===== src/rtl/pb_boot_seq_pkg.sv =====
`default_nettype none
// ============================================================================
// Module      : pb_boot_seq_pkg
// Description : Shared types and default constants for the boot sequencer:
//               sequencer state encoding, boot-mode encoding and the default
//               memory-mapped register addresses of the boot target.
// Revision    : 1.0 - initial release
// ============================================================================
package pb_boot_seq_pkg;

    // Sequencer states, explicitly encoded on 4 bits
    typedef enum logic [3:0] {
        ST_IDLE      = 4'd0,
        ST_WAIT_PRE  = 4'd1,
        ST_WR_ENTRY  = 4'd2,
        ST_WR_WAKE   = 4'd3,
        ST_POLL_WAIT = 4'd4,
        ST_POLL_REQ  = 4'd5,
        ST_POLL_RESP = 4'd6,
        ST_DONE      = 4'd7,
        ST_ERROR     = 4'd8
    } boot_state_e;

    // Boot source selected at start time
    typedef enum logic [1:0] {
        IDLE_PRELOAD = 2'd0,
        SDCARD       = 2'd1,
        AUTO_SPI     = 2'd2,
        AUTO_I2C     = 2'd3
    } boot_mode_e;

    // Default register map of the boot target
    localparam logic [47:0] c_scratch_addr   = 48'h0300_0000;
    localparam logic [47:0] c_entry_addr     = 48'h0300_0008;
    localparam logic [47:0] c_wake_addr      = 48'h0300_0010;

    // Default watchdog length and the exit code reported when it fires
    localparam logic [31:0] c_timeout_cycles = 32'd10_000_000;
    localparam logic [31:0] c_timeout_code   = 32'hFFFF_FFFF;

endpackage
`default_nettype wire


===== src/rtl/pb_boot_seq_timer.sv =====
`default_nettype none
// ============================================================================
// Module      : pb_boot_seq_timer
// Description : Up-counting interval timer. i_load restarts the count at zero,
//               i_enable advances it, o_expire flags the enabled cycle in which
//               the count reaches i_terminal (i.e. after i_terminal+1 cycles).
// Revision    : 1.0 - initial release
// ============================================================================
module pb_boot_seq_timer #(
    parameter int unsigned WIDTH = 32
) (
    input  logic             clk_i,
    input  logic             rst_ni,
    input  logic             i_load,
    input  logic             i_enable,
    input  logic [WIDTH-1:0] i_terminal,
    output logic             o_expire
);

    logic [WIDTH-1:0] r_count;

    // Count register: load has priority so the owner can hold it at zero
    always_ff @(posedge clk_i) begin
        if (!rst_ni) begin
            r_count <= '0;
        end else if (i_load) begin
            r_count <= '0;
        end else if (i_enable) begin
            r_count <= r_count + WIDTH'(1);
        end
    end

    assign o_expire = i_enable && (r_count == i_terminal);

endmodule
`default_nettype wire


===== src/rtl/pb_boot_seq.sv =====
`default_nettype none
// ============================================================================
// Module      : pb_boot_seq
// Description : Boot sequencer. Optionally writes the entry point and wake-up
//               registers of a core, then polls a scratch register until its
//               end-of-computation bit is set and reports the exit code.
//               Define PB_BOOT_SEQ_TIMEOUT_EN to add a watchdog that aborts a
//               busy sequence after TimeoutCycles cycles.
// Revision    : 1.0 - initial release
// ============================================================================
module pb_boot_seq
    import pb_boot_seq_pkg::*;
#(
    parameter int unsigned          AddrWidth    = 48,
    parameter int unsigned          DataWidth    = 64,
    parameter logic [AddrWidth-1:0] ScratchAddr  = AddrWidth'(c_scratch_addr),
    parameter logic [AddrWidth-1:0] EntryAddr    = AddrWidth'(c_entry_addr),
    parameter logic [AddrWidth-1:0] WakeAddr     = AddrWidth'(c_wake_addr),
    parameter int unsigned          PollInterval = 1024
`ifdef PB_BOOT_SEQ_TIMEOUT_EN
    ,
    parameter logic [31:0]          TimeoutCycles = c_timeout_cycles
`endif
) (
    input  logic                 clk_i,
    input  logic                 rst_ni,
    input  logic                 start_i,
    input  logic [1:0]           boot_mode_i,
    input  logic                 preload_done_i,
    input  logic [AddrWidth-1:0] entry_i,
    output logic                 req_o,
    input  logic                 gnt_i,
    output logic [AddrWidth-1:0] addr_o,
    output logic                 we_o,
    output logic [DataWidth-1:0] wdata_o,
    input  logic                 rvalid_i,
    input  logic [DataWidth-1:0] rdata_i,
    output logic                 busy_o,
    output logic                 done_o,
    output logic [31:0]          exit_code_o,
    output logic                 error_o
);

    localparam logic [31:0] c_poll_terminal = 32'(PollInterval - 1);

    boot_state_e          r_state;
    boot_state_e          w_state_next;
    logic [AddrWidth-1:0] r_entry;
    logic [31:0]          r_exit_code;
    logic                 w_busy;
    logic                 w_start_accept;
    logic                 w_poll_expire;
    logic                 w_timeout;
    logic                 w_eoc;
    logic                 w_unused_rdata;

    assign w_busy         = !(r_state inside {ST_IDLE, ST_DONE, ST_ERROR});
    assign w_start_accept = start_i && !w_busy;
    // A response is only taken in POLL_RESP, so one arriving with the grant is dropped
    assign w_eoc          = (r_state == ST_POLL_RESP) && rvalid_i && rdata_i[0];
    // Only bits [32:0] of the scratch word carry meaning
    assign w_unused_rdata = ^rdata_i[DataWidth-1:33];

    // Poll interval: held at zero outside POLL_WAIT so every wait starts fresh
    pb_boot_seq_timer #(
        .WIDTH      (32)
    ) u_poll_timer (
        .clk_i      (clk_i),
        .rst_ni     (rst_ni),
        .i_load     (r_state != ST_POLL_WAIT),
        .i_enable   (r_state == ST_POLL_WAIT),
        .i_terminal (c_poll_terminal),
        .o_expire   (w_poll_expire)
    );

`ifdef PB_BOOT_SEQ_TIMEOUT_EN
    localparam logic [31:0] c_timeout_terminal = TimeoutCycles - 32'd1;

    // Watchdog: runs across every busy state, cleared whenever the sequencer rests
    pb_boot_seq_timer #(
        .WIDTH      (32)
    ) u_timeout_timer (
        .clk_i      (clk_i),
        .rst_ni     (rst_ni),
        .i_load     (!w_busy),
        .i_enable   (w_busy),
        .i_terminal (c_timeout_terminal),
        .o_expire   (w_timeout)
    );
`else
    assign w_timeout = 1'b0;
`endif

    // State register
    always_ff @(posedge clk_i) begin
        if (!rst_ni) begin
            r_state <= ST_IDLE;
        end else begin
            r_state <= w_state_next;
        end
    end

    // Next-state decode; the watchdog overrides any busy-state transition
    always_comb begin
        w_state_next = r_state;
        case (r_state)
            ST_IDLE, ST_DONE, ST_ERROR: begin
                if (start_i) begin
                    case (boot_mode_e'(boot_mode_i))
                        IDLE_PRELOAD: w_state_next = ST_WAIT_PRE;
                        SDCARD:       w_state_next = ST_ERROR;
                        default:      w_state_next = ST_POLL_WAIT;
                    endcase
                end
            end
            ST_WAIT_PRE:  if (preload_done_i) w_state_next = ST_WR_ENTRY;
            ST_WR_ENTRY:  if (gnt_i)          w_state_next = ST_WR_WAKE;
            ST_WR_WAKE:   if (gnt_i)          w_state_next = ST_POLL_WAIT;
            ST_POLL_WAIT: if (w_poll_expire)  w_state_next = ST_POLL_REQ;
            ST_POLL_REQ:  if (gnt_i)          w_state_next = ST_POLL_RESP;
            ST_POLL_RESP: begin
                if (rvalid_i) begin
                    w_state_next = rdata_i[0] ? ST_DONE : ST_POLL_WAIT;
                end
            end
            default:      w_state_next = ST_IDLE;
        endcase
        if (w_timeout) begin
            w_state_next = ST_ERROR;
        end
    end

    // Entry point captured at start so the request stays stable while stalled
    always_ff @(posedge clk_i) begin
        if (!rst_ni) begin
            r_entry <= '0;
        end else if (w_start_accept) begin
            r_entry <= entry_i;
        end
    end

    // Exit code: cleared by an accepted start, set by EOC or watchdog expiry
    always_ff @(posedge clk_i) begin
        if (!rst_ni) begin
            r_exit_code <= '0;
        end else if (w_start_accept) begin
            r_exit_code <= '0;
        end else if (w_timeout) begin
            r_exit_code <= c_timeout_code;
        end else if (w_eoc) begin
            r_exit_code <= rdata_i[32:1];
        end
    end

    // Output decode: bus fields are driven only in request states, zero elsewhere
    always_comb begin
        req_o   = 1'b0;
        we_o    = 1'b0;
        addr_o  = '0;
        wdata_o = '0;
        busy_o  = w_busy;
        done_o  = (r_state == ST_DONE);
        error_o = (r_state == ST_ERROR);
        case (r_state)
            ST_WR_ENTRY: begin
                req_o   = 1'b1;
                we_o    = 1'b1;
                addr_o  = EntryAddr;
                wdata_o = DataWidth'(r_entry);
            end
            ST_WR_WAKE: begin
                req_o   = 1'b1;
                we_o    = 1'b1;
                addr_o  = WakeAddr;
                wdata_o = DataWidth'(1);
            end
            ST_POLL_REQ: begin
                req_o   = 1'b1;
                addr_o  = ScratchAddr;
            end
            default: ;
        endcase
    end

    assign exit_code_o = r_exit_code;

endmodule
`default_nettype wire


===== config.mk =====
export PLATFORM = ihp-sg13g2
export DESIGN_NAME = pb_boot_seq
export DESIGN_NICKNAME = d
export VERILOG_FILES = /design/src/rtl/pb_boot_seq_pkg.sv /design/src/rtl/pb_boot_seq_timer.sv /design/src/rtl/pb_boot_seq.sv
export SDC_FILE = /design/constraint.sdc
export NUM_CORES = 1
export LEC_CHECK = 0
export BUFFER_PORTS_ARGS = -buffer_cell sg13g2_buf_4
export CAP_MARGIN = 20
export CELL_PAD_IN_SITES_DETAIL_PLACEMENT = 1
export CELL_PAD_IN_SITES_GLOBAL_PLACEMENT = 2
export CORE_MARGIN = 20
export CORE_UTILIZATION = 28
export DETAILED_ROUTE_END_ITERATION = 7
export GPL_TIMING_DRIVEN = 0
export PLACE_DENSITY_LB_ADDON = 0.1
export RECOVER_POWER = 25
export SETUP_SLACK_MARGIN = 0.1
export SLEW_MARGIN = 20
export SYNTH_ARGS = -nofsm -noshare
export SYNTH_HDL_FRONTEND = slang
export SYNTH_SLANG_ARGS = --single-unit

===== constraint.sdc =====
create_clock -name clk_i -period 1.2 [get_ports clk_i]
set_clock_uncertainty 0.05 [all_clocks]
set_input_delay 0.12 -clock clk_i [delete_from_list [all_inputs] [get_ports clk_i]]
set_output_delay 0.12 -clock clk_i [all_outputs]
set_load 0.01 [all_outputs]

* Word-level counts from Yosys, hierarchy flattened *
Cells that the tools add are included.
Widths: inputs -> output; s select.

cells by class
  equality and inequality tests = 18
  reduce and logical (&&, ||, !) cells = 14
  bitwise logic cells = 1
  muxes and demuxes = 14
  add/subtract/negate cells = 1

operators by type and width
  operator               count
  $pmux 48 s2            1
  $pmux 26 s3            1
  $add 32x1->32 const B  1
  $eq 32x10->1 const B   1
  $mux 4                 7
  $pmux 4 s7             1
  $eq 4x3->1 const B     4
  $ne 2x2->1 const B     7
  $eq 4x2->1 const B     2
  $pmux 4 s2             1
  $reduce_and 7->1       1
  $reduce_or 2->1        3
  $reduce_or 3->1        2
  $eq 4x1->1 const B     1
  $eq 4x4->1 const B     1
  $logic_and 1x1->1      4
  $logic_not 4->1        1
  $ne 4x3->1 const B     1
  $reduce_bool 3->1      1
  $eq 2x1->1 const B     1
  $logic_not 2->1        1
  $mux 1                 2
  $mux 2                 1
  $logic_not 1->1        1
  $not 1->1              1

storage, ports and cells
  output and inout port bits = 149
  register bits after elaboration = 116

* Longest topological paths before layout *
Gate-level depths: netlist of the first run.

  depth after elaboration = 4
  depth in mapped cells = 9

* Hierarchy *
From an unflattened synthesis of the first run, not the netlist that was laid out.

unflattened totals
  cells, all modules = 714
  area total of the unflattened synthesis = 11,755.5 µm²

modules (own cells, without submodules)
  module             times used  area an instance (µm²)  cells each
  pb_boot_seq        1           8,050.5                 486
  pb_boot_seq_timer  1           3,705.0                 228

* Worst setup path before layout of the first run *
Ideal clock, no wire load.

  path type = register -> register
  start point = reg u_poll_timer.r_count[0]
  end point = reg u_poll_timer.r_count[22]
  data arrival time = 1.147 ns
  cell stages (with the launch flop) = 9
  setup time = 0.125 ns
  path slack = -0.121 ns
  clock period less this slack = 1.321 ns
  cell sequence = dfrbpq_1 > buf_8 > and4_2 > nand4_1 > buf_4 > nor3_2 > nand4_1 > xnor2_1 > nor2b_1

between the ends
  cells in the longest elaborated chain, start to end = 1

ends and longest elaborated chain
  item                    line                     RTL
  from (decl)             pb_boot_seq_timer.sv:20  logic [WIDTH-1:0] r_count;
  from (signal assigned)  pb_boot_seq_timer.sv:29  r_count <= r_count + WIDTH'(1);
  $add 32x1->32           pb_boot_seq_timer.sv:29

Every way passes these cells.
A chain may end at the register's enable or synchronous reset.

* Worst setup path in the final report of the first run *
  start point = reg r_state[2]
  end point = out wdata_o[19]

between the ends
  cells in the longest elaborated chain, start to end = 2
  elaborated cells on any way between the ends = 3

ends and longest elaborated chain
  item                    line                RTL
  from (decl)             pb_boot_seq.sv:46   boot_state_e r_state;
  from (signal assigned)  pb_boot_seq.sv:99   r_state <= w_state_next;
  $eq 4x2->1              pb_boot_seq.sv:164  case (r_state)
  $pmux 48 s2 *           pb_boot_seq.sv:164
  to (decl)               pb_boot_seq.sv:35   output logic [DataWidth-1:0] wdata_o,

Mark *: on every way between the ends. The rest lies on a longest branch, timed or not.

==> results.ini, run 1 <==
[worst_hold_path]
worst_hold_path_type = in2reg

[route]
dr.pass1.iters = 4
wirelength_mm = 31.1
initialDrtViolationCount = 150
routedWlPerCell_um = 25.3
drcViolationCount = 0
vias = 5593
postRouteAntennaNets = 0
highest_layer = Metal4
metal2_length_mm = 17.5
wl_metal4_um = 207
wl_metal3_mm = 13.4
vias_per_cell = 4.55

[floorplan]
start_util_pct = 28.6
die_h_um = 236
ios = 269
dieArea_um2 = 55900
chipWidth_um = 236
taps = 0
std_cell_rows = 51
core_area_um2 = 37800

[synth]
ys_seq_elements = 116
synthCells = 639
ys_top_cells_by_area = dfrbpq_1 53%, and2_1 8.3%, mux2_1 8.1%
yosys.area.top_type = dfrbpq_1
synth_top_area_share_pct = 52.6
ys_warn_count = 1
ys_seq_area_share_pct = 52.6
synthFlopType = dfrbpq_1
mappedNetlistArea_um2 = 10800
ys_types = 34
syn_avg_cell_area_um2 = 16.9

[power_and_ir_drop]
power.total_uw = 15800
leakage_uw = 1.19
vdd_ir_drop_max_mv = 19.3
powerDensity_nw_per_um2 = 772

[clock_network]
clock_latency_ps = 360
cts_buffers = 49
h-tree-depth = 5
root_buffer = buf_8
clockBufferDepth = 3
cts_tree = done
clk_pin_slew_ps = 30
clock-sinks = 116

[outcome]
status = finished, violations left
violations = fanout limit, setup timing

[sta]
worst_pin_slew_ps = 259
fin_ws_ps = -400
fanout_violations = 1
period_share_pct = 133
relSlewSlack_pct = 89.7
rsz0062_at_grt = true
hold_viol_final = 0
max_freq_mhz = 625
drv_slew = 0
setup_viol = 172
period_minus_slack_ps = 1600

[critical_path]
crit_fanout = 8
cp_top_family = buffers and inverters
path_class = reg2out
crit_chain = buf_8 -> buf_16 -> nand2b_2 -> nor3_2 -> buf_2 -> buf_8 -> buf_16 -> buf_16 -> and2_1 -> buf_4
worst_path_max_delay_cell = dfrbpq_2
start_kind = register
end_kind = primary output
worstPathRequired_ps = 1030
critPathArrivalTime_ps = 1430
cp_num_buf_inv = 7
cpMostUsedCell = buf_16
max_stage_delay_ps = 190

[finish]
design_area_um2 = 20400
multi_input_area_um2 = 4530
antenna_cells = 0
synthToLayoutAreaGrowth_pct = 89.2
final_layout_size_suffix_gt1_share_pct = 31.1
regArea_um2 = 5700
final_nets = 1340
nFillCells = 2442

[place]
hpwl_mm = 22.5
dpl_cell_area_um2 = 15300
gp_congestion = 0.564
port_buffers = 176

[global_route]
grt_usage_pct = 7.17
grt_overflow = 0
grt_max_degree = 17
antenna_found_initial = 0
grt_first_pass_wirelength_mm = 45.1
grt_pass1_vias = 6304

[flow_run]
cap_violations = 0

-- synthesized netlist by cell type, types with 6 or more instances --
| master | instances |
|---|---|
| nand4_1 | 8 |
| nand3_1 | 10 |
| a21oi_1 | 40 |
| xnor2_1 | 17 |
| nor2b_1 | 9 |
| dfrbpq_1 | 116 |
| nor3_1 | 6 |
| xor2_1 | 12 |
| inv_1 | 12 |
| mux2_1 | 48 |
| nor4_1 | 7 |
| buf_2 | 11 |
| and2_1 | 99 |
| buf_1 | 85 |
| nand2_1 | 81 |
| nor2_1 | 34 |
-- worst reg2reg max path: stages, from the launching register on --
cell and delay, ps:
dfrbpq_2 190, buf_1 70, buf_2 80, and2_1 100, buf_8 80, a21oi_2 70
nand2b_1 120, buf_8 100, buf_16 80, buf_16 70, buf_16 70, buf_16 70
mux2_1 130, and2_1 90
-- path summary, 6_finish.rpt --
kind / start / endpoint / slack [ps] / cells after the start
min: rvalid_i / exit_code_o[0] / 70 / 5
max: r_state[2] / wdata_o[19] / -400 / 10
min reg2reg: exit_code_o[7] / exit_code_o[7] / 250 / 2
max reg2reg: r_state[2] / r_entry[28] / -290 / 13
-- kinds of logic after synthesis --
family | after synthesis | synth area share, %
compound gates | 49 | 4.22
xor+xnor | 29 | 3.90
buf+inv | 113 | 8.00
flops | 116 | 52.6
mux | 48 | 8.06
other cells | 2 | 0.134
simple gates | 282 | 23.1
-- area by class of cell --
| cell class | count | share of cell area (%) |
|---|---|---|
| sequential | 116 | 27.9 |
| clock inverter | 12 | 0.320 |
| inverter | 12 | 0.320 |
| clock buffer | 49 | 7.36 |
| multi-input combinational | 408 | 22.2 |
| tie | 176 | 6.25 |
| timing repair buffer | 356 | 29.2 |
| buffer | 101 | 6.44 |
-- where the power goes --
part / internal (uW) / switching [uW]
Combinational: 2880 / 1450
Clock: 3970 / 1610
Sequential: 5740 / 117
-- metal layers --
| layer | vias to the layer above | global-route usage (%) |
|---|---|---|
| Metal5 | - | 0 |
| Metal3 | 29 | 11.5 |
| Metal4 | 0 | 0.0865 |
| Metal2 | 2439 | 17.8 |
| Metal1 | 3125 | - |
-- through the flow --
step | TNS [ps] | setup slack, ps | util (%) | hold slack [ps] | std cells
after floorplan | -235 | -90.1 | - | 174 | 813
after global placement | -22810 | -302 | 39.9 | 244 | 989
after detailed placement | -70700 | -907 | 40.5 | 244 | 1020
after CTS | -39440 | -438 | 51.3 | 44.8 | 1191
after global routing | -59090 | -500 | 54.1 | 61.3 | 1230
final | -42660 | -400 | 54.1 | 69.1 | 1230
-- state kept, by name (all words and copies together) (netlist names) --
name	flops
exit_code_o	32
r_entry	48
r_state	4
u_poll_timer.r_count	32
-- cells in the final DEF (no fill, tap or decap), types with 11 or more instances in the layout --
master,count
xnor2_1,17
buf_8,97
dlygate4sd3_1,82
tiehi,116
nand2_1,77
buf_2,23
nor2_1,33
dfrbpq_2,11
xor2_1,12
buf_4,141
a21oi_2,38
dfrbpq_1,105
inv_1,24
and2_1,94
buf_16,45
tielo,60
buf_1,116
mux2_1,48
-- timing repair --
item / CTS / global route
setup buffers: 28 / 39
endpoints found under the setup margin: 173 / 173
gates cloned: 0 / 0
hold buffers: 82 / 0
gates resized for setup: 136 / 87
hold endpoints to repair: 81 / 0
pin swaps: 15 / 22
(Power assumes the default switching activity.)
==> run 2: changes to the inputs <==
--- a/config.mk
+++ b/config.mk
@@ -10,10 +10,10 @@
 export CELL_PAD_IN_SITES_DETAIL_PLACEMENT = 1
 export CELL_PAD_IN_SITES_GLOBAL_PLACEMENT = 2
 export CORE_MARGIN = 20
-export CORE_UTILIZATION = 28
+export CORE_UTILIZATION = 33
 export DETAILED_ROUTE_END_ITERATION = 7
 export GPL_TIMING_DRIVEN = 0
-export PLACE_DENSITY_LB_ADDON = 0.1
+export PLACE_DENSITY_LB_ADDON = 0.3
 export RECOVER_POWER = 25
 export SETUP_SLACK_MARGIN = 0.1
 export SLEW_MARGIN = 20
==> constraint.sdc (replaced) <==
create_clock -name clk_i -period 1.85 [get_ports clk_i]
set_clock_uncertainty 0.05 [all_clocks]
set_input_delay 0.185 -clock clk_i [delete_from_list [all_inputs] [get_ports clk_i]]
set_output_delay 0.185 -clock clk_i [all_outputs]
set_load 0.01 [all_outputs]
==> run 2 against run 1 <==
Effect of this change: the run ends with fanout limit unresolved; critical path depth unchanged; worst setup slack better by 510 ps; sequential power down 35%; non-clock buffer count down 74; critical path type unchanged; die area down 13%; power down 42%; global-route usage up 0.69 points; hold slack worse by 39 ps; first-iteration DRC count up 31%; sequential cell count unchanged; combinational power down 60%.
==> results.ini, run 2 (synthesis gave the netlist of run 1 again) <==
[outcome]
status = finished, violations left  ; unchanged
violations = fanout limit  ; was fanout limit, setup timing

[finish]
largest_register_ff_count = 48  ; unchanged
final_nets = 1266  ; was 1340
post-route-util_pct = 55.0  ; was 54.1%
fin_cells = 1156  ; was 1230
largest-register = r_entry  ; unchanged
final_common_cell = buf_1  ; was buf_4
antenna_cells = 0  ; unchanged
final_layout_size_suffix_gt1_share_pct = 20.2  ; was 31.1%
final_cell_mix = 146 x buf_1, 143 x buf_4, 116 x tiehi, 115 x dfrbpq_1, 99 x and2_1  ; was 141 x buf_4, 116 x buf_1, 116 x tiehi, 105 x dfrbpq_1, 97 x buf_8
synthToLayoutAreaGrowth_pct = 63.4  ; was 89.2%
design_area_um2 = 17600  ; was 20400 um^2

[power_and_ir_drop]
p_sw_uw = 1830  ; was 3170 uW
powerDensity_nw_per_um2 = 517  ; was 772 nW/um^2
leakage_uw = 0.938  ; was 1.19 uW
clockPowerShare_pct = 39.5  ; was 35.4%
sw_frac_of_total_pct = 20.1  ; about the same
vdd_ir_drop_max_mv = 10.7  ; was 19.3 mV
p_comb_share_pct = 19.0  ; was 27.5%
p_seq_share_pct = 41.6  ; was 37.1%
p_int_uw = 7290  ; was 12600 uW

[clock_network]
clk_pin_slew_ps = 20  ; was 30 ps
clockBufferDepth = 3  ; unchanged
cts_tree = done  ; unchanged
clock_latency_ps = 370  ; was 360 ps
cts_buffers = 49  ; unchanged
h-tree-depth = 5  ; unchanged
clock-sinks = 116  ; unchanged
root_buffer = buf_8  ; unchanged

[critical_path]
crit_fanout = 8  ; unchanged
end_kind = primary output  ; unchanged
r2r_slack_ps = 170  ; was -290 ps
max_stage_delay_ps = 190  ; about the same
crit_chain = buf_8 -> buf_16 -> nand2b_2 -> nor3_2 -> buf_2 -> buf_8 -> buf_16 -> buf_16 -> and2_1 -> buf_4  ; unchanged
r2r-start = r_state[1]  ; was r_state[2]
path_class = reg2out  ; unchanged
startpoint = r_state[2]  ; unchanged
worstPathRequired_ps = 1620  ; was 1030 ps
cpMostUsedCell = buf_16  ; unchanged
worst-r2r-cell-count = 12  ; was 13
r2r-end = r_entry[35]  ; was r_entry[28]
critPathArrivalTime_ps = 1500  ; was 1430 ps
cp_top_family = buffers and inverters  ; unchanged
start_kind = register  ; unchanged
worst_path_max_delay_cell = dfrbpq_2  ; unchanged
cp_num_buf_inv = 7  ; unchanged

[sta]
drv_slew = 0  ; unchanged
setup_viol = 0  ; was 172
worst_pin_slew_ps = 275  ; was 259 ps
fanout_violations = 1  ; unchanged
hold_viol_final = 0  ; unchanged
fin_ws_ps = 111  ; was -400 ps
max_freq_mhz = 575
period_minus_slack_ps = 1740
hold_ws_ps = 30.3  ; was 69.1 ps
period_share_pct = 94.0
relSlewSlack_pct = 89.0  ; was 89.7%
rsz0062_at_grt = true  ; unchanged

[route]
postRouteAntennaNets = 0  ; unchanged
initialDrtViolationCount = 197  ; was 150
vias = 5488  ; was 5593
wl_metal4_um = 447  ; was 207 um
dr.pass1.iters = 6  ; was 4
drcViolationCount = 0  ; unchanged
wl_metal3_mm = 12.3  ; was 13.4 mm
routedWlPerCell_um = 25.6  ; was 25.3 um
vias_per_cell = 4.75  ; was 4.55
metal2_length_mm = 16.9  ; was 17.5 mm
wirelength_mm = 29.6  ; was 31.1 mm

[worst_hold_path]
holdPathStages = 4  ; was 5
worst_hold_path_type = in2reg  ; unchanged
hold_start = boot_mode_i[1]  ; was rvalid_i
worstHoldEndpoint = r_state[3]  ; was exit_code_o[0]

[place]
dpl_cell_area_um2 = 14800  ; was 15300 um^2
dpl.cell_count = 1020  ; unchanged
gp_congestion = 0.528  ; was 0.564
dpl_worst_slack_ps = -324  ; was -907 ps
port_buffers = 176  ; unchanged
hpwl_mm = 22.5  ; about the same

[global_route]
grt_usage_pct = 7.86  ; was 7.17%
grt_pass1_vias = 5846  ; was 6304
antenna_found_initial = 0  ; unchanged
grt_first_pass_wirelength_mm = 42.6  ; was 45.1 mm
grt_overflow = 0  ; unchanged
grt_max_degree = 17  ; unchanged

[floorplan]
taps = 0  ; unchanged
die_h_um = 221  ; was 236 um
core_area_um2 = 32100  ; was 37800 um^2
ios = 269  ; unchanged
start_util_pct = 33.7  ; was 28.6%
chipWidth_um = 221  ; was 236 um
dieArea_um2 = 48800  ; was 55900 um^2
std_cell_rows = 47  ; was 51

[flow_run]
cap_violations = 0  ; unchanged

## run 2: layout make-up
type | instances | area [um^2]
Clock inverter | 12 | 65.3
Inverter | 12 | 65.3
Tie cell | 176 | 1280
Fill cell | 2126 | 14400
Multi-Input combinational cell | 408 | 4250
Clock buffer | 49 | 1500
Sequential cell | 116 | 5680
Buffer | 101 | 887
Timing Repair Buffer | 282 | 3910
## run 2: power groups by stage
stage	Combinational, uW	Clock (uW)	Sequential [uW]
finish	1730	3600	3790
global route	1880	3790	3810
CTS	1610	3640	3790
detailed placement	1410	0	3810
global placement	1340	0	3810
floorplan	922	0	3790
## run 2: per-layer routing
layer	share of wire (%)	vias up	GRT usage, %
Metal1	-	2965	-
Metal2	57	2472	20.1
Metal3	41	49	12.1
Metal4	1.5	2	0.118
Metal5	0.0068	-	0
## run 2: metrics by stage
| step | power, uW | TNS [ps] |
|---|---|---|
| 6_report | 9120 | 0 |
| 4_1_cts | 9040 | 0 |
| 2_1_floorplan | 4710 | 0 |
| 3_3_place_gp | 5150 | 0 |
| 3_5_place_dp | 5220 | -8070 |
| 5_1_grt | 9490 | 0 |
## run 2: how the worst max path moves through the flow
stage	endpoint	slack, ps	cells after the start
after global placement	wdata_o[26]	320	7
after CTS	wdata_o[35]	100	10
after floorplan	u_poll_timer.r_count[22]	530	8
final	wdata_o[36]	110	10
after global routing	wdata_o[36]	5	10
after detailed placement	r_entry[29]	-320	12
## run 2: repair_timing
item,CTS,global route
setup buffers,8,7
endpoints found under the hold margin,34,26
pin swaps,1,2
endpoints found under the setup margin,94,79
hold buffers,34,26
resized for setup,35,15
## run 2: worst min-delay path, cell delays in order
cell	delay [ps]
buf_4	70
nor3_1	40
nand3b_1	40
a21oi_1	70
